`src/rtl/serial_adder_pkg.sv`:
```
// serial_adder shared types: FSM state encoding.
// Also used by the SERIAL_ADDER_OVF_EN build of serial_adder.
package serial_adder_pkg;

  typedef enum logic [1:0] {
    ST_IDLE = 2'd0,
    ST_RUN  = 2'd1,
    ST_DONE = 2'd2
  } state_t;

endpackage

```
`src/rtl/serial_adder_if.sv`:
```
// serial_adder request/result bundle.
// overflow exists only when SERIAL_ADDER_OVF_EN is defined.
interface serial_adder_if #(
  parameter int WIDTH = 8
);
  logic             start;
  logic [WIDTH-1:0] in1;
  logic [WIDTH-1:0] in2;
  logic             carry_in;
  logic             busy;
  logic             done;
  logic [WIDTH-1:0] sum;
  logic             carry_out;
`ifdef SERIAL_ADDER_OVF_EN
  logic             overflow;
`endif

  modport master (
    output start, in1, in2, carry_in,
    input  busy, done, sum, carry_out
`ifdef SERIAL_ADDER_OVF_EN
    , input overflow
`endif
  );

  modport slave (
    input  start, in1, in2, carry_in,
    output busy, done, sum, carry_out
`ifdef SERIAL_ADDER_OVF_EN
    , output overflow
`endif
  );
endinterface

```
`src/rtl/full_from_half.sv`:
```
// Full adder cell composed of two half-adder stages.
// Single bit-slice used by serial_adder.
module full_from_half (
  output logic sum,
  output logic carry_out,
  input  logic in1,
  input  logic in2,
  input  logic carry_in
);
  logic hs;
  logic hc1;
  logic hc2;

  assign hs        = in1 ^ in2;
  assign hc1       = in1 & in2;
  assign sum       = hs ^ carry_in;
  assign hc2       = hs & carry_in;
  assign carry_out = hc1 | hc2;
endmodule

```
`src/rtl/serial_adder.sv`:
```
// Bit-serial WIDTH-bit adder, LSB first, one bit per clock.
// SERIAL_ADDER_OVF_EN adds a registered two's-complement overflow flag.
module serial_adder
  import serial_adder_pkg::*;
#(
  parameter int WIDTH = 8
) (
  input logic        clk,
  input logic        rst_n,
  serial_adder_if.slave bus
);
  localparam int CW = $clog2(WIDTH + 1);

  state_t           state;
  state_t           state_nx;
  logic             load;
  logic             step;
  logic             last;
  logic [WIDTH-1:0] a;
  logic [WIDTH-1:0] b;
  logic [WIDTH-1:0] s;
  logic [WIDTH-1:0] s_nx;
  logic             c;
  logic [CW-1:0]    cnt;
  logic             fs;
  logic             fc;
  logic [WIDTH-1:0] sum_q;
  logic             cout_q;

  full_from_half u_fa (
    .sum       (fs),
    .carry_out (fc),
    .in1       (a[0]),
    .in2       (b[0]),
    .carry_in  (c)
  );

  assign last = (cnt == CW'(WIDTH - 1));
  assign s_nx = (s >> 1) | (WIDTH'(fs) << (WIDTH - 1));

  always_ff @(posedge clk) begin
    if (!rst_n) state <= ST_IDLE;
    else        state <= state_nx;
  end

  // DONE re-arms straight into RUN so back-to-back adds take WIDTH+1 cycles
  always_comb begin
    state_nx = state;
    load     = 1'b0;
    step     = 1'b0;
    unique case (state)
      ST_IDLE: begin
        load = bus.start;
        if (bus.start) state_nx = ST_RUN;
      end
      ST_RUN: begin
        step = 1'b1;
        if (last) state_nx = ST_DONE;
      end
      ST_DONE: begin
        load     = bus.start;
        state_nx = bus.start ? ST_RUN : ST_IDLE;
      end
      default: state_nx = ST_IDLE;
    endcase
  end

  always_ff @(posedge clk) begin
    if (!rst_n) begin
      a      <= '0;
      b      <= '0;
      s      <= '0;
      c      <= 1'b0;
      cnt    <= '0;
      sum_q  <= '0;
      cout_q <= 1'b0;
    end else if (load) begin
      a   <= bus.in1;
      b   <= bus.in2;
      c   <= bus.carry_in;
      cnt <= '0;
    end else if (step) begin
      a   <= a >> 1;
      b   <= b >> 1;
      s   <= s_nx;
      c   <= fc;
      cnt <= cnt + CW'(1);
      if (last) begin
        sum_q  <= s_nx;
        cout_q <= fc;
      end
    end
  end

`ifdef SERIAL_ADDER_OVF_EN
  logic ovf_q;

  // c holds the carry into the MSB while the last bit is evaluated
  always_ff @(posedge clk) begin
    if (!rst_n)             ovf_q <= 1'b0;
    else if (step && last)  ovf_q <= c ^ fc;
  end

  assign bus.overflow = ovf_q;
`endif

  assign bus.busy      = (state != ST_IDLE);
  assign bus.done      = (state == ST_DONE);
  assign bus.sum       = sum_q;
  assign bus.carry_out = cout_q;
endmodule

```
`src/flat_wrapper.sv`:
```
// flat-port wrapper written by rule: the top's interface ports become plain ports
module serial_adder_flat import serial_adder_pkg::*;
#(
  parameter int WIDTH = 8
)
  (clk, rst_n, bus_start, bus_in1, bus_in2, bus_carry_in, bus_busy, bus_done, bus_sum, bus_carry_out);
  serial_adder_if #(.WIDTH(WIDTH)) bus_i ();
  input logic clk;
  input logic rst_n;
  input wire logic [$bits(bus_i.start)-1:0] bus_start;
  input wire logic [$bits(bus_i.in1)-1:0] bus_in1;
  input wire logic [$bits(bus_i.in2)-1:0] bus_in2;
  input wire logic [$bits(bus_i.carry_in)-1:0] bus_carry_in;
  output wire logic [$bits(bus_i.busy)-1:0] bus_busy;
  output wire logic [$bits(bus_i.done)-1:0] bus_done;
  output wire logic [$bits(bus_i.sum)-1:0] bus_sum;
  output wire logic [$bits(bus_i.carry_out)-1:0] bus_carry_out;
  assign bus_i.start = bus_start;
  assign bus_i.in1 = bus_in1;
  assign bus_i.in2 = bus_in2;
  assign bus_i.carry_in = bus_carry_in;
  assign bus_busy = bus_i.busy;
  assign bus_done = bus_i.done;
  assign bus_sum = bus_i.sum;
  assign bus_carry_out = bus_i.carry_out;
  serial_adder #(.WIDTH(WIDTH)) u_core (.clk(clk), .rst_n(rst_n), .bus(bus_i));
endmodule
```
`config.mk`:
```
export PLATFORM = ihp-sg13g2
export DESIGN_NAME = serial_adder_flat
export DESIGN_NICKNAME = d
export VERILOG_FILES = /design/src/rtl/serial_adder_pkg.sv /design/src/rtl/serial_adder_if.sv /design/src/rtl/full_from_half.sv /design/src/rtl/serial_adder.sv /design/src/flat_wrapper.sv
export SDC_FILE = /design/constraint.sdc
export NUM_CORES = 1
export LEC_CHECK = 0
export BUFFER_PORTS_ARGS = -buffer_cell sg13g2_buf_4
export CORE_MARGIN = 18
export CORE_UTILIZATION = 57
export DETAILED_ROUTE_END_ITERATION = 7
export GPL_ROUTABILITY_DRIVEN = 0
export PLACE_DENSITY = 0.82
export SLEW_MARGIN = 20
export SYNTH_ARGS = -nofsm -noshare
export SYNTH_HDL_FRONTEND = slang
export SYNTH_SLANG_ARGS = --single-unit
export TNS_END_PERCENT = 5
```
`constraint.sdc`:
```
create_clock -name clk -period 2 [get_ports clk]
set_input_delay 0.1 -clock clk [delete_from_list [all_inputs] [get_ports clk]]
set_output_delay 0.1 -clock clk [all_outputs]
set_load 0.03 [all_outputs]
```
# [Word level (Yosys, flattened, before mapping)]
# Cells that the tools add are included.
[classes] n_reduce_logical=8 bitwise=8 n_mux=12 n_addsub=1 n_eq_ne=5
[ops] op="$mux 8" n=4
[ops] op="$or 7x8->8" n=1
[ops] op="$pmux 2 s3" n=1
[ops] op="$mux 1" n=5
[ops] op="$add 4x1->4 const B" n=1
[ops] op="$eq 4x3->1 const B" n=1
[ops] op="$mux 2" n=2
[ops] op="$reduce_and 2->1" n=2
[ops] op="$reduce_bool 2->1" n=2
[ops] op="$reduce_or 2->1" n=2
[ops] op="$reduce_and 3->1" n=1
[ops] op="$and 1x1->1" n=2
[ops] op="$eq 2x1->1 const B" n=1
[ops] op="$eq 2x2->1 const B" n=1
[ops] op="$logic_not 2->1" n=1
[ops] op="$ne 2x1->1 const B" n=1
[ops] op="$ne 2x2->1 const B" n=1
[ops] op="$not 1->1" n=2
[ops] op="$xor 1x1->1" n=2
[ops] op="$or 1x1->1" n=1
[totals] ff_bits=40 input_bits=20 out_inout_bits=11 wordCells=42

# [Longest topological paths before layout]
# Gate-level depths: netlist of the first run.
[depth] ltp_word=5 mapped_depth=6 mapped_depth_nobuf=4

# [Hierarchy]
# Synthesis of the first run repeated with hierarchy kept, for this count alone.
[unflattened] cells_unflattened=195 area_unflattened_um2=3514.4
[modules_own_cells] mod="serial_adder" seq_area_each_um2=1910.6 n_inst=1 area_each_um2=3461.8 cells_per_inst=190
[modules_own_cells] mod="full_from_half" seq_area_each_um2=0.0 n_inst=1 area_each_um2=52.6 cells_per_inst=5

# [Worst setup path after synthesis of the first run]
# OpenSTA, ideal clock, no wires.
[synth_timing] path_type="reg-to-reg" start="register u_core.state[0]" end="register u_core.cnt[3]" n_path_buf=2 setup_time_ps=122 setup_slack_ps=1097 period_less_slack_ps=903 required_ps=1878 stages_incl_launch_ff=7 t_arrival_ps=781 path_cell_list="dfrbpq_1 > nor2b_2 > buf_8 > buf_8 > nand4_1 > xor2_1 > nor2_1"
[synth_between] elab_chain_cells=4 elab_cells_between_ends=7 cone_classes="2 x eq/ne; 2 x mux; 3 x reduce/logical"
[synth_rtl] item="start: declaration" line_no="serial_adder.sv:14" text="state_t state;"
[synth_rtl] item="start signal: assignment" line_no="serial_adder.sv:43" text="else state <= state_nx;"
[synth_rtl] item="$eq 2x2->1 or $logic_not 2->1 (tied branches)" line_no="serial_adder.sv:51" text="unique case (state)"
[synth_rtl] item="$reduce_or 2->1 (no line)"
[synth_rtl] item="$mux 1" line_no="serial_adder.sv:51"
[synth_rtl] item="$reduce_or 2->1 (no line)"
[synth_rtl] item="end signal: assignment" line_no="serial_adder.sv:87" text="cnt <= cnt + CW'(1);"
[synth_rtl] item="end: declaration" line_no="serial_adder.sv:24" text="logic [CW-1:0] cnt;"
# Several ways; a longest one is shown, not always the timed one.
# A chain may end at the register's enable or synchronous reset.

# [Worst setup path after layout of the first run]
[layout_timing] start="register u_core.state[0]" end="register u_core.b[2]"
[layout_between] elab_chain_cells=4 elab_cells_between_ends=8 cone_classes="2 x eq/ne; 3 x mux; 3 x reduce/logical"
[layout_rtl] item="$eq 2x2->1 or $logic_not 2->1 (tied branches)" line_no="serial_adder.sv:51"
[layout_rtl] item="$reduce_or 2->1 (no line)"
[layout_rtl] item="$mux 1" line_no="serial_adder.sv:51"
[layout_rtl] item="$mux 8 or $reduce_bool 2->1 (tied branches)"
[layout_rtl] item="end signal: assignment" line_no="serial_adder.sv:79" text="b <= bus.in2;"
[layout_rtl] item="end signal: assignment" line_no="serial_adder.sv:84" text="b <= b >> 1;"
[layout_rtl] item="end: declaration" line_no="serial_adder.sv:20" text="logic [WIDTH-1:0] b;"
# Several ways; a longest one is shown, not always the timed one.

==> flow_summary.toml, run 1 <==
[routing]
avgViaCountPerCell = 5.20
drc = 0
firstDrtPassIters = 4
routed_wl_um = 5270
wl_per_cell_um = 19.5
vias = 1409
drt_iter0_drc = 62
ant_nets = 0

[final_layout]
nNetsFinal = 292
fin_cells = 271
area_growth_syn_to_layout_pct = 23.9
layout-drive-gt1-share_pct = 22.5
fillCellCount = 275
design_area_um2 = 4240
diodes = 0
fin_util_pct = 73.1

[sta]
setup_violations = 0
fin_worst_skew_ns = 0.00384
fin_worst_hold_slack_ns = 0.0440
finalCritPeriodShare_pct = 57.4
rsz0062_at_grt = "false"
fmax_ghz = 0.871
final_max_slew_viol_count = 0
tightest_slew_ns = 0.222
fin_setup_tns_ns = 0
period_needed_ns = 1.15
hold_violations = 0
relSlewSlack_pct = 91.2
drv_fanout = 0
setup_slack_ns = 0.852

[synthesis]
syn_inst = 190
yosys.area_share.simple_pct = 21.7
yosys_warnings = 1
syn_area_um2 = 3420
synth-seq-area-share_pct = 55.8
synth_comb_area_leader = "simple AND/OR/NAND/NOR gates"
ys.flop_type = "dfrbpq_1"
synth_xor_area_share_pct = 2.54
ys_types = 26
syn_avg_cell_area_um2 = 18.0
synth-compound-area-share_pct = 10.5
synth-seq-cells = 39
synthMuxAreaShare_pct = 4.77

[setup_path]
crit_required_ns = 2.11
r2r_start = "u_core.state[0]$_SDFFE_PN0P_"
crit_path_start = "u_core.state[0]$_SDFFE_PN0P_"
cp-start-kind = "flip-flop"
end_kind = "flip-flop"
cp_max_fo = 8
crit_arrival_ns = 1.26
critical_path_class = "flip-flop to flip-flop"

[power_and_ir_drop]
power.total_mw = 1.57
ir_drop_mv = 3.18
power.leakage_nw = 118
p_per_area_nw_per_um2 = 369

[clock_network]
cts_tree = "built"
cts_made_buffers = 9
post_cts_resized = 0
postCtsHoldBufs = 0
clk_latency_ns = 0.22
clock-sinks = 39
postCtsSetupRepairBufs = 0
path_clk_slew_ns = 0.04
cts.path.max_buffers = 2
cts_root_buf = "buf_4"
cts_max_level = 3

[global_route]
grt_usage_pct = 6.44
grt_max_degree = 9
first_global_vias = 1509
gr-total-overflow = 0
antenna_found_initial = 0
grt_pass1_wl_um = 8890

[floorplan]
die_y_um = 114
initial_core_util_pct = 59.0
design.core.area_um2 = 5810
io_pins = 31
die_w_um = 114
fp-row-count = 20
tapCellCount = 0
die_area_um2 = 12900

[worst_hold_path]
min_from = "rst_n"
hold_path.class = "input pin to flip-flop"

[placement]
place.port_buffers = 30
place_inst = 261
placed_area_um2 = 4110
post-dp-hpwl_um = 4230
pre_cts_ws_ns = 0.852

[status]
outcome = "complete, no violations"

[flow_run]
cap_violations = 0
## worst max-delay path, stage by stage, from the launching register on
cell and delay, ns:
dfrbpq_1 0.23, nor2b_2 0.24, buf_1 0.23, mux2_1 0.21
nor2_1 0.07, nor3_1 0.04
## power breakdown
group	switching, mW	internal (mW)
clock	0.167	0.166
combinational	0.0669	0.0587
sequential	0.0140	1.09
total	0.248	1.32
## cell usage in the layout, fill, tap and decap left out, drive strengths merged
master and count:
mux2 9, xnor2 4, nor2b 3, nor2 29, nand2 29, and2 1, inv 5, a22oi 5
a21oi 21, nand2b 12, o21ai 4, a221oi 2, buf 53, nand4 1, nor3 12, xor2 2
or2 1, dfrbpq 39, tiehi 39
## Yosys cell counts, types with 2 or more instances
cell	n	share of area, %
a221oi_1	2	0.85
nor3_1	11	2.9
nand2_1	20	4.2
dfrbpq_1	39	56
a21oi_2	9	3.8
o21ai_1	4	1.1
xor2_1	2	0.85
nor2_1	28	5.9
a22oi_1	5	1.6
nand2b_1	12	3.2
buf_8	3	2.1
buf_2	2	0.53
inv_1	4	0.64
buf_1	6	1.3
nor2b_1	2	0.53
a21oi_1	12	3.2
xnor2_1	4	1.7
nand2_2	9	2.9
mux2_1	9	4.8
## sequential cells by signal, indices dropped and copies added, names as in the netlist
name / flops
u_core.s: 7
u_core.b: 8
u_core.a: 8
u_core.cnt: 4
u_core.bus.sum: 8
u_core.c: 1
u_core.state: 2
u_core.bus.carry_out: 1
## worst paths after layout
check                                    to  slack, ns  depth (start not counted)
max                u_core.b[2]$_SDFFE_PN0P_       0.85                          5
min            u_core.state[1]$_SDFFE_PN0P_       0.04                          2
max reg2reg        u_core.b[2]$_SDFFE_PN0P_       0.85                          5
min reg2reg  u_core.bus.sum[0]$_SDFFE_PN0P_       0.30                          2
## layout make-up
cell class	instances	area, um2	share of cell area (%)
inverters	4	21.8	0.513
clock inverters	1	5.44	0.128
flip-flops and latches	39	1910	45.0
tie cells	39	283	6.67
multi-input cells	135	1350	31.9
repair buffers	44	539	12.7
clock buffers	9	131	3.08
## metal layers
| metal | vias to the layer above | global-route usage [%] | wire length (um) |
|---|---|---|---|
| Metal5 | - | 0 | 24 |
| Metal4 | 2 | 0 | 111 |
| Metal3 | 26 | 9.28 | 2190 |
| Metal2 | 593 | 17.5 | 2950 |
| Metal1 | 788 | - | - |
## kinds of logic after synthesis
logic type | count (synthesis)
buffers and inverters | 15
other | 1
DFF | 39
muxes | 9
AOI/OAI and AO/OA | 32
and+or+nand+nor | 88
xor gates and xnor gates | 6
(Power assumes the default switching activity.)
==> run 2: changes to the inputs <==
--- a/config.mk
+++ b/config.mk
@@ -7,10 +7,10 @@
 export LEC_CHECK = 0
 export BUFFER_PORTS_ARGS = -buffer_cell sg13g2_buf_4
 export CORE_MARGIN = 18
-export CORE_UTILIZATION = 57
+export CORE_UTILIZATION = 51
 export DETAILED_ROUTE_END_ITERATION = 7
 export GPL_ROUTABILITY_DRIVEN = 0
-export PLACE_DENSITY = 0.82
+export PLACE_DENSITY = 0.78
 export SLEW_MARGIN = 20
 export SYNTH_ARGS = -nofsm -noshare
 export SYNTH_HDL_FRONTEND = slang
==> constraint.sdc (replaced) <==
create_clock -name clk -period 1 [get_ports clk]
set_input_delay 0.05 -clock clk [delete_from_list [all_inputs] [get_ports clk]]
set_output_delay 0.05 -clock clk [all_outputs]
set_load 0.03 [all_outputs]
==> run 2 against run 1 <==
  * First-iteration DRC count grew 4.8%
  * Largest cell class unchanged
  * Fmax rose by 20%
  * Sequential power grew 100%
  * Largest power group unchanged
  * Clock-buffer cell count is the same
==> flow_summary.toml, run 2 (synthesized netlist as in run 1, its figures left out) <==
[status]
outcome = "complete, no violations"

[sta]
relSlewSlack_pct = 92.3
drv_fanout = 0
hold_violations = 0
period_needed_ns = 0.960
final_max_slew_viol_count = 0
finalCritPeriodShare_pct = 96.0
setup_slack_ns = 0.0402
setup_violations = 0
fmax_ghz = 1.04
rsz0062_at_grt = "true"
fin_worst_hold_slack_ns = 0.0204
fin_worst_skew_ns = 0.00475
tightest_slew_ns = 0.193

[setup_path]
crit_required_ns = 1.10
critical_path_class = "flip-flop to flip-flop"
cp-start-kind = "flip-flop"
r2r-end = "u_core.bus.sum[0]$_SDFFE_PN0P_"
crit_path_start = "u_core.state[1]$_SDFFE_PN0P_"
cp_max_fo = 8
r2r_start = "u_core.state[1]$_SDFFE_PN0P_"
crit_arrival_ns = 1.06
rrSetupSlack_ns = 0.04
rr_worst_depth = 6
end_kind = "flip-flop"

[routing]
ant_nets = 0
metal2Wirelength_um = 3140
wl_per_cell_um = 19.9
drt_iter0_drc = 65
vias = 1435
drc = 0
firstDrtPassIters = 4
routed_wl_um = 5600
avgViaCountPerCell = 5.09
dr_wl_metal4_um = 73
wl_metal3_um = 2390

[global_route]
grt_pass1_wl_um = 9120
grt_max_degree = 9
grt_usage_pct = 6.00
antenna_found_initial = 0
first_global_vias = 1550
gr-total-overflow = 0

[worst_hold_path]
min_to = "u_core.a[3]$_SDFFE_PN0P_"
min_from = "bus_in1[3]"
hold-path-cell-count = 3
hold_path.class = "input pin to flip-flop"

[clock_network]
postCtsSetupRepairBufs = 0
cts_tree = "built"
path_clk_slew_ns = 0.04
cts_max_level = 3
clk_latency_ns = 0.22
cts_made_buffers = 9
cts_root_buf = "buf_4"
cts.path.max_buffers = 2
clock-sinks = 39

[final_layout]
final_common_cell = "buf_4"
layout-drive-gt1-share_pct = 25.5
fillCellCount = 323
fin_util_pct = 68.0
diodes = 0
multi_input_area_um2 = 1360
layout_common_cells = "40 x buf_4, 39 x tiehi, 37 x dfrbpq_1"
nNetsFinal = 303
area_growth_syn_to_layout_pct = 28.6
seqCellArea_um2 = 1910
design_area_um2 = 4400

[floorplan]
die_w_um = 118
die_y_um = 118
initial_core_util_pct = 52.9
tapCellCount = 0
fp-row-count = 21
design.core.area_um2 = 6480
io_pins = 31
die_area_um2 = 13900

[power_and_ir_drop]
ir_drop_mv = 2.99
power.leakage_nw = 155
p_per_area_nw_per_um2 = 717

[placement]
pre_cts_ws_ns = 0.0442
placed_area_um2 = 4190
place.port_buffers = 30
post-dp-hpwl_um = 4290

[flow_run]
cap_violations = 0
## run 2: cell count changes in the layout (fill, tap and decap cells not counted), sizes merged
cell and delta:
buf +7, dlygate4sd3 +4
## run 2: layout make-up
type                       count  share of cell area, %
inverter                       4                  0.495
clock buffer                   9                   2.97
clock inverter                 1                  0.124
timing repair buffer          55                   15.7
sequential                    39                   43.5
tie                           39                   6.43
multi-input combinational    135                   30.8
## run 2: worst max-delay path by stage
stage,endpoint,cells past startpoint
global placement,u_core.cnt[3]$_SDFFE_PP0P_,5
floorplan,u_core.cnt[3]$_SDFFE_PP0P_,6
global route,u_core.bus.sum[0]$_SDFFE_PN0P_,6
detailed placement,u_core.a[5]$_SDFFE_PN0P_,4
finish,u_core.bus.sum[0]$_SDFFE_PN0P_,6
CTS,u_core.a[5]$_SDFFE_PN0P_,4
## run 2: timing repair
item / CTS / global route
hold buffers: 1 / 3
resized for setup: 0 / 4
endpoints found under the setup margin: 0 / 13
hold endpoints to repair: 2 / 3
## run 2: power by group
part	switching (mW)	internal, mW
sequential	0.0286	2.19
combinational	0.139	0.132
clock	0.332	0.332
## run 2: worst max-delay path, cell delays in order, from the launching register on
cell and delay, ns:
dfrbpq_1 0.21, nand2b_1 0.12, nor3_2 0.14, buf_4 0.15
buf_1 0.10, nand2_2 0.06, a21oi_2 0.05
## run 2: per-layer routing
metal   vias to the layer above  global-route usage (%)  share of wire (%)
Metal5                        -                       0                  0
Metal4                        0                       0                1.3
Metal3                       12                    9.38                 43
Metal2                      616                    15.4                 56
Metal1                      807                       -                  -
## run 2: metrics by stage
step                      total power [mW]  instances  setup TNS [ns]
after global placement                2.49        268               0
after global routing                  3.26        282         -0.0496
after CTS                             3.16        279               0
after detailed placement              2.50        268               0
final                                 3.15        282               0
after floorplan                       2.41        228               0
==> run 3: changes to the inputs <==
--- a/config.mk
+++ b/config.mk
@@ -10,7 +10,7 @@
 export CORE_UTILIZATION = 51
 export DETAILED_ROUTE_END_ITERATION = 7
 export GPL_ROUTABILITY_DRIVEN = 0
-export PLACE_DENSITY = 0.78
+export PLACE_DENSITY_LB_ADDON = 0.08
 export SLEW_MARGIN = 20
 export SYNTH_ARGS = -nofsm -noshare
 export SYNTH_HDL_FRONTEND = slang
==> run 3 against run 2 <==
  * Clock power is 0.6% lower
  * First-iteration DRC count fell by 26%
  * Non-clock buffer count increased by 6
  * Setup slack better by 0.0072 ns
  * Wire length fell by 4.0%
  * Sequential share of layout area fell by 0.61 points
  * Register-to-register slack about the same
  * Highest routed layer unchanged
==> flow_summary.toml, run 3 (synthesized netlist as in run 1, its figures left out) <==
[sta]
period_needed_ns = 0.953
final_max_slew_viol_count = 0
relSlewSlack_pct = 91.4
setup_violations = 0
fmax_ghz = 1.05
tightest_slew_ns = 0.215
fin_worst_skew_ns = 0.00336
hold_violations = 0
drv_fanout = 0
finalCritPeriodShare_pct = 95.3

[global_route]
grt_max_degree = 9
grt.metal3_usage_pct = 8.77
antenna_found_initial = 0
grtUsagemetal4_pct = 0
grt_pass1_wl_um = 8490
first_global_vias = 1497
grt_usage_pct = 5.61
gr-total-overflow = 0
globalRoute.busiestLayer = "Metal2"
grt.metal2_usage_pct = 14.4

[placement]
post-dp-hpwl_um = 4200
placed_area_um2 = 4210
place.port_buffers = 30

[setup_path]
crit_arrival_ns = 1.04
cp-start-kind = "flip-flop"
end_kind = "flip-flop"
cp_max_fo = 8
crit_required_ns = 1.09
critical_path_class = "flip-flop to flip-flop"

[final_layout]
layout-drive-gt1-share_pct = 23.6
layout_common_cells = "39 x buf_4, 39 x tiehi, 38 x dfrbpq_1"
seqCellArea_um2 = 1910
nNetsFinal = 309
multi_input_area_um2 = 1360
diodes = 0
fin_util_pct = 68.9
design_area_um2 = 4460
fillCellCount = 316
area_growth_syn_to_layout_pct = 30.3

[floorplan]
die_w_um = 118
die_y_um = 118
initial_core_util_pct = 52.9
fp-row-count = 21
io_pins = 31
design.core.area_um2 = 6480
die_area_um2 = 13900
tapCellCount = 0

[power_and_ir_drop]
power_frac_comb_pct = 8.9
p_per_area_nw_per_um2 = 708
ir_drop_mv = 3.41
switching_share_pct = 15.7
p_int_mw = 2.66
power_frac_seq_pct = 70.2
power_switching_mw = 0.495
clkPwrFrac_pct = 20.9
power.leakage_nw = 150

[routing]
firstDrtPassIters = 4
avgViaCountPerCell = 4.91
drc = 0
wl_per_cell_um = 18.7
ant_nets = 0
drt_iter0_drc = 48
vias = 1415
routed_wl_um = 5380

[clock_network]
path_clk_slew_ns = 0.04
cts_tree = "built"
clock-sinks = 39
cts_max_level = 3
cts.path.max_buffers = 2
cts_root_buf = "buf_4"
cts_made_buffers = 9
clk_latency_ns = 0.22

[flow_run]
cap_violations = 0

[worst_hold_path]
hold_path.class = "input pin to flip-flop"

[status]
outcome = "complete, no violations"
-- run 3: cell types whose count changed in the layout (fill, tap and decap cells not counted), sizes merged --
cell	change
buf	+6
-- run 3: area by class of cell --
cell class	count	area share, %
flip-flops and latches	39	42.9
multi-input cells	135	30.4
repair buffers	61	16.8
tie cells	39	6.35
clock buffers	9	2.93
inverters	4	0.488
clock inverters	1	0.122
-- run 3: final timing paths --
kind | start | to | slack (ns) | cells after the start
hold reg to reg | u_core.s[1]$_SDFFE_PN0P_ | u_core.bus.sum[0]$_SDFFE_PN0P_ | 0.30 | 2
setup reg to reg | u_core.state[0]$_SDFFE_PN0P_ | u_core.s[2]$_SDFFE_PN0P_ | 0.05 | 4
setup / recovery | u_core.state[0]$_SDFFE_PN0P_ | u_core.s[2]$_SDFFE_PN0P_ | 0.05 | 4
hold / removal | bus_in1[3] | u_core.a[3]$_SDFFE_PN0P_ | 0.02 | 3
-- run 3: per-stage QoR --
stage / instances / setup slack (ns) / total power [mW] / hold WS [ns] / setup TNS (ns)
2_1_floorplan: 228 / 0.0971 / 2.41 / 0.137 / 0
3_3_place_gp: 271 / 0.0479 / 2.50 / 0.225 / 0
3_5_place_dp: 271 / 0.00106 / 2.50 / 0.227 / 0
4_1_cts: 282 / 0.00223 / 3.17 / 0.00513 / 0
5_1_grt: 288 / -0.0153 / 3.28 / 0.00856 / -0.0446
6_report: 288 / 0.0474 / 3.16 / 0.0196 / 0
-- run 3: routing by layer --
layer / wire length (um) / vias up / share of wire (%)
Metal5: 0 / - / 0
Metal4: 2 / 0 / 0.037
Metal3: 2170 / 2 / 40
Metal2: 3200 / 589 / 60
Metal1: - / 824 / -
-- run 3: critical path, cell delays in order (launching register included) --
cell and delay (ns):
dfrbpq_2 0.22, nor2b_2 0.20, buf_1 0.21, nand2_1 0.11, a21oi_1 0.08
-- run 3: timing repair --
action | 4_1_cts | 5_1_grt
setup buffers | 0 | 3
hold endpoints to repair | 1 | 3
setup endpoints to repair | 5 | 31
gates resized for setup | 0 | 3
pin swaps | 1 | 2
hold buffers | 1 | 3
-- run 3: power by group through the flow --
stage,clock (mW),sequential [mW],combinational [mW]
4_1_cts,0.684,2.21,0.268
6_report,0.660,2.22,0.280
3_3_place_gp,0,2.24,0.261
5_1_grt,0.748,2.22,0.310
3_5_place_dp,0,2.24,0.264
2_1_floorplan,0,2.23,0.181
